==> src/rtl/m_axi_lite_arb.sv <==
// Round-robin arbiter sharing one AXI4-Lite master port among NREQ single-command clients.
// The winner's command is captured at grant; done/resp_err pulse to the owner for one cycle.
module m_axi_lite_arb #(
    parameter int NREQ      = 4,
    parameter int DWIDTH    = 32,
    parameter int REG_WIDTH = 32,
    parameter int OWN_BIT   = $clog2(NREQ)
) (
    input  logic                      clk,
    input  logic                      xrst,
    input  logic [NREQ-1:0]           req_i,
    input  logic [NREQ-1:0]           we_i,
    input  logic [NREQ*REG_WIDTH-1:0] addr_i,
    input  logic [NREQ*DWIDTH-1:0]    wdata_i,
    output logic [NREQ-1:0]           done_o,
    output logic [NREQ-1:0]           resp_err_o,
    output logic [DWIDTH-1:0]         rdata_o,
    output logic                      busy_o,
    output logic [OWN_BIT-1:0]        owner_o,
    output logic                      awvalid_o,
    input  logic                      awready_i,
    output logic [REG_WIDTH-1:0]      awaddr_o,
    output logic [2:0]                awprot_o,
    output logic                      wvalid_o,
    input  logic                      wready_i,
    output logic [DWIDTH-1:0]         wdata_o,
    output logic [DWIDTH/8-1:0]       wstrb_o,
    input  logic                      bvalid_i,
    output logic                      bready_o,
    input  logic [1:0]                bresp_i,
    output logic                      arvalid_o,
    input  logic                      arready_i,
    output logic [REG_WIDTH-1:0]      araddr_o,
    output logic [2:0]                arprot_o,
    input  logic                      rvalid_i,
    output logic                      rready_o,
    input  logic [DWIDTH-1:0]         rdata_i,
    input  logic [1:0]                rresp_i
);

    typedef enum logic [2:0] {
        S_IDLE,
        S_WADDR,
        S_WRESP,
        S_RADDR,
        S_RDATA,
        S_DONE
    } state_t;

    state_t                 state_q, state_d;
    logic [OWN_BIT-1:0]     owner_q, owner_d;
    logic [OWN_BIT-1:0]     rr_q, rr_d;
    logic [REG_WIDTH-1:0]   addr_q, addr_d;
    logic [DWIDTH-1:0]      wdat_q, wdat_d;
    logic                   err_q, err_d;
    logic [DWIDTH-1:0]      rdata_q, rdata_d;
    logic                   awvalid_q, awvalid_d;
    logic                   wvalid_q, wvalid_d;
    logic                   bready_q, bready_d;
    logic                   arvalid_q, arvalid_d;
    logic                   rready_q, rready_d;

    logic [REG_WIDTH-1:0]   addr_arr  [NREQ];
    logic [DWIDTH-1:0]      wdata_arr [NREQ];
    logic                   grant_vld;
    logic [OWN_BIT-1:0]     winner;
    logic [NREQ-1:0]        owner_onehot;

    generate
        for (genvar gi = 0; gi < NREQ; gi++) begin : g_unpack
            assign addr_arr[gi]  = addr_i[gi*REG_WIDTH +: REG_WIDTH];
            assign wdata_arr[gi] = wdata_i[gi*DWIDTH +: DWIDTH];
        end
    endgenerate

    // Search starts just after the last winner so it becomes lowest priority next time.
    always_comb begin
        int idx;
        grant_vld = 1'b0;
        winner    = rr_q;
        idx       = 0;
        for (int k = 1; k <= NREQ; k++) begin
            idx = int'(rr_q) + k;
            if (idx >= NREQ) idx = idx - NREQ;
            if (!grant_vld && req_i[idx[OWN_BIT-1:0]]) begin
                grant_vld = 1'b1;
                winner    = idx[OWN_BIT-1:0];
            end
        end
    end

    always_comb begin
        state_d   = state_q;
        owner_d   = owner_q;
        rr_d      = rr_q;
        addr_d    = addr_q;
        wdat_d    = wdat_q;
        err_d     = err_q;
        rdata_d   = rdata_q;
        awvalid_d = awvalid_q;
        wvalid_d  = wvalid_q;
        bready_d  = bready_q;
        arvalid_d = arvalid_q;
        rready_d  = rready_q;
        case (state_q)
            S_IDLE: begin
                if (grant_vld) begin
                    owner_d = winner;
                    rr_d    = winner;
                    addr_d  = addr_arr[winner];
                    wdat_d  = wdata_arr[winner];
                    if (we_i[winner]) begin
                        state_d   = S_WADDR;
                        awvalid_d = 1'b1;
                        wvalid_d  = 1'b1;
                    end else begin
                        state_d   = S_RADDR;
                        arvalid_d = 1'b1;
                    end
                end
            end
            S_WADDR: begin
                if (awready_i) awvalid_d = 1'b0;
                if (wready_i)  wvalid_d  = 1'b0;
                if ((!awvalid_q || awready_i) && (!wvalid_q || wready_i)) begin
                    state_d  = S_WRESP;
                    bready_d = 1'b1;
                end
            end
            S_WRESP: begin
                if (bvalid_i) begin
                    state_d  = S_DONE;
                    bready_d = 1'b0;
                    // SLVERR and DECERR both carry resp bit 1
                    err_d    = (bresp_i & 2'b10) != 2'b00;
                end
            end
            S_RADDR: begin
                if (arready_i) begin
                    state_d   = S_RDATA;
                    arvalid_d = 1'b0;
                    rready_d  = 1'b1;
                end
            end
            S_RDATA: begin
                if (rvalid_i) begin
                    state_d  = S_DONE;
                    rready_d = 1'b0;
                    rdata_d  = rdata_i;
                    err_d    = (rresp_i & 2'b10) != 2'b00;
                end
            end
            S_DONE:  state_d = S_IDLE;
            default: state_d = S_IDLE;
        endcase
    end

    always_ff @(posedge clk or posedge xrst) begin
        if (xrst) begin
            state_q   <= S_IDLE;
            owner_q   <= '0;
            rr_q      <= OWN_BIT'(NREQ - 1);
            addr_q    <= '0;
            wdat_q    <= '0;
            err_q     <= 1'b0;
            rdata_q   <= '0;
            awvalid_q <= 1'b0;
            wvalid_q  <= 1'b0;
            bready_q  <= 1'b0;
            arvalid_q <= 1'b0;
            rready_q  <= 1'b0;
        end else begin
            state_q   <= state_d;
            owner_q   <= owner_d;
            rr_q      <= rr_d;
            addr_q    <= addr_d;
            wdat_q    <= wdat_d;
            err_q     <= err_d;
            rdata_q   <= rdata_d;
            awvalid_q <= awvalid_d;
            wvalid_q  <= wvalid_d;
            bready_q  <= bready_d;
            arvalid_q <= arvalid_d;
            rready_q  <= rready_d;
        end
    end

    assign owner_onehot = NREQ'(1) << owner_q;
    assign done_o       = (state_q == S_DONE) ? owner_onehot : '0;
    assign resp_err_o   = (state_q == S_DONE && err_q) ? owner_onehot : '0;
    assign busy_o       = (state_q != S_IDLE);
    assign owner_o      = owner_q;
    assign rdata_o      = rdata_q;

    assign awvalid_o = awvalid_q;
    assign awaddr_o  = addr_q;
    assign awprot_o  = 3'b000;
    assign wvalid_o  = wvalid_q;
    assign wdata_o   = wdat_q;
    assign wstrb_o   = '1;
    assign bready_o  = bready_q;
    assign arvalid_o = arvalid_q;
    assign araddr_o  = addr_q;
    assign arprot_o  = 3'b001;
    assign rready_o  = rready_q;

endmodule

==> config.mk <==
export PLATFORM = asap7
export DESIGN_NAME = m_axi_lite_arb
export DESIGN_NICKNAME = d
export VERILOG_FILES = /design/src/rtl/m_axi_lite_arb.sv
export SDC_FILE = /design/constraint.sdc
export NUM_CORES = 1
export LEC_CHECK = 0
export ABC_AREA = 0
export BUFFER_PORTS_ARGS = -buffer_cell BUFx2_ASAP7_75t_R
export CAP_MARGIN = 20
export CORE_MARGIN = 1
export CORE_UTILIZATION = 45
export CORNER = BC
export DETAILED_ROUTE_END_ITERATION = 10
export PLACE_DENSITY = 0.84
export SLEW_MARGIN = 0
export SYNTH_ARGS = -nofsm -noshare
export SYNTH_HDL_FRONTEND = slang
export SYNTH_SLANG_ARGS = --single-unit
==> constraint.sdc <==
# times in ps, capacitances in fF
create_clock -name clk -period 860 [get_ports clk]
set_input_delay 43 -clock clk [delete_from_list [all_inputs] [get_ports clk]]
set_output_delay 43 -clock clk [all_outputs]
set_load 0.5 [all_outputs]
== Word level (Yosys, flattened, before mapping) ==
Cells that the tools add are included.

* $add $sub $neg: 8
* Magnitude comparators: 10
* Equal/unequal tests: 14
* Shift-type cells: 1
* Muxes and demuxes: 56
* Bitwise gates (word level): 1
* Reduce and logical (&&, ||, !) cells: 28

{| class="wikitable"
|+ Operators with widths
! cell !! count
|-
| $bmux 32 s2 || 2
|-
| $mux 32 || 4
|-
| $mux 1 || 22
|-
| $mux 2 || 9
|-
| $ne 2x2->1 const B || 9
|-
| $lt 2x3->1 const B || 5
|-
| $mux 3 || 5
|-
| $pmux 3 s5 || 1
|-
| $ge 3x3->1 const B || 4
|-
| $pmux 1 s2 || 6
|-
| $reduce_and 4->1 || 3
|-
| $bmux 1 s2 || 5
|-
| $reduce_bool 2->1 || 5
|-
| $reduce_and 3->1 || 3
|-
| $mux 4 || 2
|-
| $sub 2x1->2 const B || 4
|-
| $add 2x2->3 const B || 2
|-
| $eq 3x2->1 const B || 2
|-
| $eq 3x3->1 const B || 2
|-
| $logic_and 1x1->1 || 5
|-
| $logic_not 1->1 || 5
|-
| $reduce_and 5->1 || 1
|-
| $add 2x3->4 const B || 1
|-
| $ge 4x3->1 const B || 1
|-
| 8 further kinds || 10
|}

* Register bits after elaboration: 109
* Input port bits: 307
* Logic and storage cells: 130

== Logic depth before layout (Yosys ltp) ==
Gate-level depths: netlist of the first run.

* Depth in word-level cells: 20
* Gate-level depth with buffers: 9
* Gate-level depth less buffers: 6

== Least setup slack after synthesis of the first run ==
OpenSTA, ideal clock, no wires.

* Path type: input-to-reg
* From: input req_i[1]
* To: register state_q[1]
* Data arrival time: 195.5 ps
* Required time: 845.3 ps
* Path slack: 649.8 ps
* Stages on the path: 9
* Cells stage by stage: BUFx4f NAND3x1 AO221x1 BUFx6f BUFx3 NAND2x1 AO211x2 NAND2x1 OA21x2

* Cells in the longest elaborated chain, start to end: 17

{| class="wikitable"
|+ RTL lines
! item !! RTL line !! source
|-
| start: declaration || 11 || <nowiki>input logic [NREQ-1:0] req_i,</nowiki>
|-
| $bmux 1 s2 || 85 || <nowiki>if (!grant_vld && req_i[idx[OWN_BIT-1:0]]) begin</nowiki>
|-
| $mux 1 (implied by the code) || 85 ||
|-
| $mux 1 || 85 ||
|-
| $logic_not 1->1 || 85 ||
|-
| $logic_and 1x1->1 || 85 ||
|-
| $mux 1 || 85 ||
|-
| $logic_not 1->1 || 85 ||
|-
| $logic_and 1x1->1 || 85 ||
|-
| $mux 1 || 85 ||
|-
| $logic_not 1->1 || 85 ||
|-
| $logic_and 1x1->1 || 85 ||
|-
| $mux 2 || 85 ||
|-
| $bmux 1 s2 || 112 || <nowiki>if (we_i[winner]) begin</nowiki>
|-
| $mux 1 (implied by the code) || 112 ||
|-
| $mux 2 || 112 ||
|-
| $mux 3 || 107 || <nowiki>if (grant_vld) begin</nowiki>
|-
| $pmux 3 s5 || 105 || <nowiki>case (state_q)</nowiki>
|-
| end signal: assignment || 173 || <nowiki>state_q <= state_d;</nowiki>
|-
| end: declaration || 50 || <nowiki>state_t state_q, state_d;</nowiki>
|}

Parallel ways exist; a longest one is shown, timed or not. The select of a mux whose other input is x is not followed.
A chain may end at the register's enable or synchronous reset.

== Final worst setup path of the first run ==
* From: register rr_q[1]
* To: register addr_q[8] (netlist: araddr_o[8])

* Cells in the longest elaborated chain, start to end: 19

{| class="wikitable"
|+ RTL lines
! item !! RTL line !! source
|-
| start: declaration || 52 || <nowiki>logic [OWN_BIT-1:0] rr_q, rr_d;</nowiki>
|-
| start signal: assignment || 162 || <nowiki>rr_q <= OWN_BIT'(NREQ - 1);</nowiki>
|-
| start signal: assignment || 175 || <nowiki>rr_q <= rr_d;</nowiki>
|-
| $add 2x1->3 || 83 || <nowiki>idx = int'(rr_q) + k;</nowiki>
|-
| $ge 3x3->1 or $sub 2x1->2 (tied branches) || 84 || <nowiki>if (idx >= NREQ) idx = idx - NREQ;</nowiki>
|-
| $mux 2 || 84 ||
|-
| $bmux 1 s2 || 85 ||
|-
| $mux 1 (implied by the code) || 85 ||
|-
| $mux 1 || 85 ||
|-
| $logic_not 1->1 || 85 ||
|-
| $logic_and 1x1->1 || 85 ||
|-
| (+2 left out) || -- ||
|-
| $logic_and 1x1->1 || 85 ||
|-
| $mux 1 || 85 ||
|-
| $logic_not 1->1 || 85 ||
|-
| $logic_and 1x1->1 || 85 ||
|-
| $mux 2 || 85 ||
|-
| $not 2->3 (implied by the code) || 110 || <nowiki>addr_d = addr_arr[winner];</nowiki>
|-
| $bmux 32 s2 || 110 ||
|-
| $mux 32 (implied by the code) (2 in series) || 110 ||
|-
| end signal: assignment || 176 || <nowiki>addr_q <= addr_d;</nowiki>
|-
| end: declaration || 53 || <nowiki>logic [REG_WIDTH-1:0] addr_q, addr_d;</nowiki>
|}

Parallel ways exist; a longest one is shown, timed or not. The select of a mux whose other input is x is not followed.

==> impl_metrics.json, run 1 <==
{
  "cp-start-kind": "register",
  "final_cells": 1596,
  "cpPeakStageDelay_ps": 114,
  "yosysWarnings": 1,
  "initial_utilization_pct": 45.5,
  "crit_path_end_kind": "register",
  "timing.critical_path.mode_cell": "AO21x1",
  "part_of_the_yosys_area_used_for_sequential_elements_pct": 35.5,
  "core-area_sq_um": 255,
  "power.internal_uw": 999,
  "p_per_area_mw_per_mm2": 10300,
  "finalSetupViolCount": 0,
  "netSwitchingFraction_pct": 36.1,
  "syn_inst": 996,
  "final_layout_size_suffix_gt1_share_pct": 59.0,
  "synth.top_cells.by_area": "DFFASRHQNx1 (36%), AND2x2 (20%), AO21x1 (11%)",
  "status": "completed",
  "cellLeakagePower_nw": 84.9,
  "area_growth_syn_to_layout_pct": 30.5,
  "placed_cells_incl_taps": 1571,
  "timing.critical_path.arrival_ps": 434,
  "route.detailed.vias_per_inst": 6.43,
  "synth.top_cell.area_share_pct": 35.5,
  "pin_count": 461,
  "max-cap-violations": 0,
  "timing.critical_path.required_ps": 908,
  "gr-usage-m4_pct": 6.70,
  "final-hold-violation-count": 0,
  "critical_path_buf_inv_count": 2,
  "yosys.cell_types.count": 30,
  "cts.repair_timing.setup_buffer_count": 0,
  "detailedRoute.firstPassIterationCount": 3,
  "placement.io_buffers": 448,
  "share_comb_of_total_power_pct": 68.2,
  "dpl-instance-area_sq_um": 149,
  "wirelength_mm": 3.17,
  "fp-row-count": 59,
  "largest_net_degree_at_the_start_of_global_routing": 69,
  "power.switching_uw": 565,
  "design.final.nets": 1780,
  "fin_crit_sh_pct": 44.9,
  "cts_tree": "built",
  "worst_margin_pin_slew_ps": 266,
  "clock-sinks": 109,
  "first_pass_grt_wire_length_mm": 4.87,
  "num_antenna_cells": 0,
  "rsz0062_at_grt": "no",
  "gpl.final_weighted_congestion": 0.578,
  "grt_util_m3_pct": 21.5,
  "finalPower_mw": 1.56,
  "path_max_fanout": 36,
  "utilization_pct": 59.4,
  "clk_pin_slew_worst_paths_ps": 24,
  "die_width_um": 18.1,
  "power.sequential.fraction_pct": 24.7,
  "critical_path.slowest_cell": "AOI211x1",
  "hp-class": "input port to register",
  "cts-resized-gates": 0,
  "post-route-cell-area_sq_um": 152,
  "fillerInstances": 1437,
  "period_needed_ps": 386,
  "vdd.ir_drop.worst_mv": 4.11,
  "slew_headroom_pct": 16.8,
  "worst_skew_pair_later_pin_latency_ps": 51,
  "timing.clock.skew_ps": 3.25,
  "achievable-frequency_mhz": 2590,
  "ctsLongestPathBuffers": 2,
  "detailroute.via_count": 10255,
  "htreeDepth": 3,
  "clock_power_share_pct": 7.1,
  "path_cells": "INVx1 -> AO21x1 -> AOI211x1 -> BUFx3 -> OR3x1 -> OA21x2 -> AO21x1",
  "critical-path-top-delay-family": "compound AO/OA/AOI/OAI gates",
  "drv_slew": 0,
  "wire_per_inst_um": 1.98,
  "fp.dieH_um": 18.1,
  "leading_cell_type_in_the_layout_fill_and_taps_excluded": "BUFx2",
  "worst-setup-path-type": "register to register",
  "route.antenna.remaining_nets": 0,
  "grt_busiest_layer": "M2",
  "via_count_of_the_first_global_routing_pass": 9998,
  "place.detailed.hpwl_mm": 2.51,
  "finalSetupTns_ps": 0,
  "m2_usage_pct": 23.2,
  "synthesis.area_sq_um": 116,
  "overflow": 0,
  "detail_route.iter0.violations": 257,
  "synth_top_area_cell": "DFFASRHQNx1",
  "ys_ff_latch": 109,
  "gr-usage-all-layers_pct": 11.5,
  "syn-mean-instance-area_sq_um": 0.117,
  "detail_route.drc_violations": 0,
  "layout.cells.most_common_list": "BUFx2 (457), AND2x2 (263), AO21x1 (152)",
  "cts_buffers": 9,
  "clockRootBuffer": "BUFx4",
  "die_area_sq_um": 327
}
[sequential cells by signal (all words and copies together), names as in the netlist, 2 cells and up]
register	cells
owner_o	2
araddr_o	32
wdata_o	32
rr_q	2
state_q	3
rdata_o	32
[per-layer routing]
| metal | routed length, um | part of all wire [%] | vias to the layer above |
|---|---|---|---|
| M7 | 0 | 0 | - |
| M6 | 0 | 0 | 0 |
| M5 | 287 | 9.1 | 2 |
| M4 | 513 | 16 | 272 |
| M3 | 1400 | 44 | 802 |
| M2 | 965 | 30 | 5177 |
| M1 | - | - | 4002 |
[power by group through the flow]
stage	logic, mW	clock network, mW	registers (mW)
2_1_floorplan	0.892	0	0.382
5_1_grt	1.12	0.117	0.391
4_1_cts	1.07	0.112	0.387
3_3_place_gp	1.05	0	0.391
6_report	1.07	0.111	0.387
3_5_place_dp	1.06	0	0.394
[cell type report]
type | count | area (sq um) | area share (%)
Timing Repair Buffer | 463 | 33.8 | 22.3
Inverter | 113 | 4.96 | 3.27
Multi-Input combinational cell | 658 | 61.0 | 40.2
Clock buffer | 10 | 1.15 | 0.759
Tie cell | 119 | 5.21 | 3.43
Clock inverter | 6 | 0.846 | 0.557
Sequential cell | 109 | 41.3 | 27.2
Tap cell | 118 | 3.44 | 2.27
[what timing repair did]
action,in CTS,in global routing
endpoints found under the setup margin,0,0
hold buffers,1,8
hold endpoints to repair,1,8
[final timing paths]
kind / start / cells after the start / slack [ps] / endpoint
max: rr_q[1] / 7 / 474 / araddr_o[8]
min: awready_i / 2 / 2 / awvalid_o
max reg2reg: rr_q[1] / 7 / 474 / araddr_o[8]
min reg2reg: arvalid_o / 1 / 41 / arvalid_o
max in group asynchronous: xrst / 3 / 692 / rr_q[1]
min in group asynchronous: xrst / 2 / 9 / araddr_o[4]
[synth_stat cells]
| cell | number |
|---|---|
| AO221x1 | 1 |
| BUFx4f | 5 |
| AO21x2 | 17 |
| TIEHIx1 | 1 |
| AO211x2 | 3 |
| OA21x2 | 101 |
| AND2x2 | 263 |
| OR4x1 | 4 |
| OAI21x1 | 1 |
| OA22x2 | 1 |
| BUFx2 | 92 |
| OA211x2 | 3 |
| NAND3x1 | 1 |
| OR2x2 | 3 |
| NOR3x1 | 1 |
| AND5x1 | 1 |
| TIELOx1 | 1 |
| OR3x1 | 68 |
| AND4x1 | 2 |
| AO21x1 | 152 |
| AOI221x1 | 3 |
| INVx1 | 113 |
| AND3x1 | 11 |
| BUFx6f | 3 |
| NAND2x1 | 8 |
| NOR2x1 | 4 |
| BUFx3 | 14 |
| AOI21x1 | 8 |
| DFFASRHQNx1 | 109 |
| AOI211x1 | 2 |
[through the flow]
stage	hold WS [ps]	setup WS [ps]
floorplan	38.2	531
global placement	40.0	495
detailed placement	40.6	494
CTS	0.367	492
global route	0.120	463
finish	2.22	474
[logic make-up (layout without fill, tap and decap cells)]
group                  Yosys count  after routing  share of synthesized area [%]
buffers and inverters          227            592                           11.9
DFF                            109            109                           35.5
and+or+nand+nor                366            366                           27.8
other                            2            119                         0.0752
AOI/OAI and AO/OA              292            292                           24.7
Power figures use the tool's default switching activity.
==> run 2: changes to the inputs <==
Settings changed: ABC_AREA 0 to 1, CORE_UTILIZATION 45 to 44, PLACE_DENSITY 0.84 to 0.86.
Clock period 860 ps to 317 ps, I/O delays scaled along.
==> impl_metrics.json, run 2 <==
{
  "wire_per_inst_um": 2.23,
  "routed-wl-m4_um": 802,
  "detailedRoute.firstPassIterationCount": 4,
  "detail_route.drc_violations": 0,
  "gr-usage-all-layers_pct": 14.6,
  "synth.top_cells.by_count": "INVx1 (197), AND3x1 (112), DFFASRHQNx1 (109)",
  "timing.rr.start": "rr_q[0]",
  "route.antenna.remaining_nets": 0,
  "cts_tree": "built",
  "part_of_the_yosys_area_used_for_sequential_elements_pct": 34.8,
  "route.layer.m2.wl_mm": 1.21,
  "synth.top_cells.by_area": "DFFASRHQNx1 (35%), AND3x1 (8.3%), AO21x1 (8.0%)",
  "achievable-frequency_mhz": 3170,
  "fillerInstances": 1043,
  "num_antenna_cells": 0,
  "period_needed_ps": 315,
  "m3WireLength_mm": 2.03,
  "drv_slew": 0,
  "utilization_pct": 67.9,
  "crit_path_end_kind": "register",
  "die_width_um": 18.4,
  "fp.dieH_um": 18.4,
  "synthesis.area_sq_um": 119,
  "yosys.cell_types.count": 31,
  "ys.flop_type": "DFFASRHQNx1",
  "yosysWarnings": 1,
  "worst_skew_pair_later_pin_latency_ps": 52,
  "via_count_of_the_first_global_routing_pass": 12300,
  "clk_pin_slew_worst_paths_ps": 27,
  "ys_ff_latch": 109,
  "dpl_worst_slack_ps": 14.8,
  "critical_path.slowest_cell": "DFFASRHQNx1",
  "fin_crit_sh_pct": 99.5,
  "rsz0062_at_grt": "yes",
  "leading_cell_type_in_the_layout_fill_and_taps_excluded": "BUFx2",
  "route.detailed.vias_per_inst": 6.82,
  "placement.io_buffers": 448,
  "detailroute.via_count": 13157,
  "cpPeakStageDelay_ps": 50,
  "htreeDepth": 3,
  "place.detailed.hpwl_mm": 2.85,
  "cp-start-kind": "register",
  "path_max_fanout": 29,
  "cts_buffers": 9,
  "hold_ws_ps": -4.66,
  "hp-class": "input port to asynchronous set/reset pin",
  "layout.cells.most_common_list": "BUFx2 (765), INVx1 (196), TIEHIx1 (114)",
  "fp-row-count": 60,
  "overflow": 0,
  "max-cap-violations": 0,
  "timing.critical_path.arrival_ps": 353,
  "timing.critical_path.required_ps": 355,
  "final-hold-violation-count": 4,
  "design.final.nets": 2110,
  "critPathLaunch": "rr_q[0]",
  "finalSetupViolCount": 0,
  "die_area_sq_um": 339,
  "clock-sinks": 109,
  "detail_route.iter0.violations": 378,
  "clockRootBuffer": "BUFx4",
  "status": "finished with violations",
  "worst-setup-path-type": "register to register",
  "final_layout_size_suffix_gt1_share_pct": 49.9,
  "first_pass_grt_wire_length_mm": 6.45,
  "critical_path_buf_inv_count": 5,
  "slew_headroom_pct": 45.8,
  "timing.clock.skew_ps": 5.74,
  "largest_net_degree_at_the_start_of_global_routing": 79,
  "multi_input_comb_area_sq_um": 58.9,
  "pin_count": 461,
  "path_cells": "BUFx6f -> INVx8 -> NAND2x1 -> AOI21x1 -> NOR2x1 -> NAND2x1 -> AND2x2 -> OAI21x1 -> NAND2x2 -> BUFx12f -> OA211x2 -> BUFx2 -> OAI22x1 -> BUFx2",
  "syn_inst": 993,
  "area_growth_syn_to_layout_pct": 51.7,
  "syn-mean-instance-area_sq_um": 0.119,
  "synth.most_common_cell": "INVx1",
  "failing_checks": "hold timing",
  "ys_async_sr_fraction_pct": 100,
  "core-area_sq_um": 265,
  "ctsLongestPathBuffers": 2,
  "critical-path-top-delay-family": "buffers and inverters",
  "synth_top_area_cell": "DFFASRHQNx1",
  "worst_margin_pin_slew_ps": 174,
  "synth.top_cell.area_share_pct": 34.8,
  "gpl.final_weighted_congestion": 0.595,
  "setup_ws_ps": 1.67,
  "ff_latch_area_sq_um": 41.3,
  "wirelength_mm": 4.30,
  "initial_utilization_pct": 44.8
}
==> run 2: cell count changes after synthesis, moves of 7 or more <==
cell,delta
AND2x2,-256
AND3x1,+101
OA21x2,-99
INVx1,+84
NAND2x1,+82
OAI21x1,+73
OR3x1,-68
OAI22x1,+64
OA211x2,+61
AO21x1,-44
AO21x2,-17
NOR2x1,+11
AOI21x1,+7
==> run 2: layout make-up <==
cell class / instances / area share (%)
clock buffers: 12 / 0.778
clock inverters: 4 / 0.203
inverters: 199 / 4.91
multi-input cells: 566 / 32.7
flip-flops and latches: 109 / 23.0
well taps: 120 / 1.94
tie cells: 119 / 2.89
repair buffers: 799 / 33.6
==> run 2: cells by family (layout without fill, tap and decap cells) <==
logic type / count (synthesis) / in the layout / share of synthesized area (%)
AOI/OAI and AO/OA: 329 / 329 / 31.3
buffers and inverters: 316 / 1014 / 15.6
and+or+nand+nor: 236 / 236 / 18.1
DFF: 109 / 109 / 34.8
other: 2 / 119 / 0.0737
xor gates and xnor gates: 1 / 1 / 0.135
==> run 2: repair_timing <==
action / 4_1_cts / 5_1_grt
hold buffers: 310 / 6
setup endpoints to repair: 0 / 66
setup buffers: 0 / 2
endpoints found under the hold margin: 102 / 5
resized for setup: 0 / 15
==> run 2: worst paths after layout <==
path                           endpoint  slack, ps  cells past startpoint
max                         wdata_o[26]          2                     14
min                         rdata_o[30]         -5                      2
max reg2reg                 wdata_o[26]          2                     14
min reg2reg                 wdata_o[28]         40                      1
max in group asynchronous   wdata_o[15]        227                      3
min in group clk           araddr_o[19]          2                      5
==> run 2: through the flow <==
stage	area (sq um)	TNS [ps]	std cells
floorplan	124	0	1110
global placement	154	0	1593
detailed placement	154	0	1593
CTS	178	0	1919
global route	180	-10.3	1928
finish	180	0	1928
==> run 2: layer usage <==
layer | share of wire [%] | GRT usage (%)
M3 | 47 | 29.6
M5 | 6.2 | 5.52
M7 | 0 | 0
M2 | 28 | 30.5
M6 | 0 | 0
M4 | 19 | 6.24
Power of run 2 is left out: the tool's default activity adds up to more than one toggle a clock period on the data nets, which glitch-free logic cannot reach.
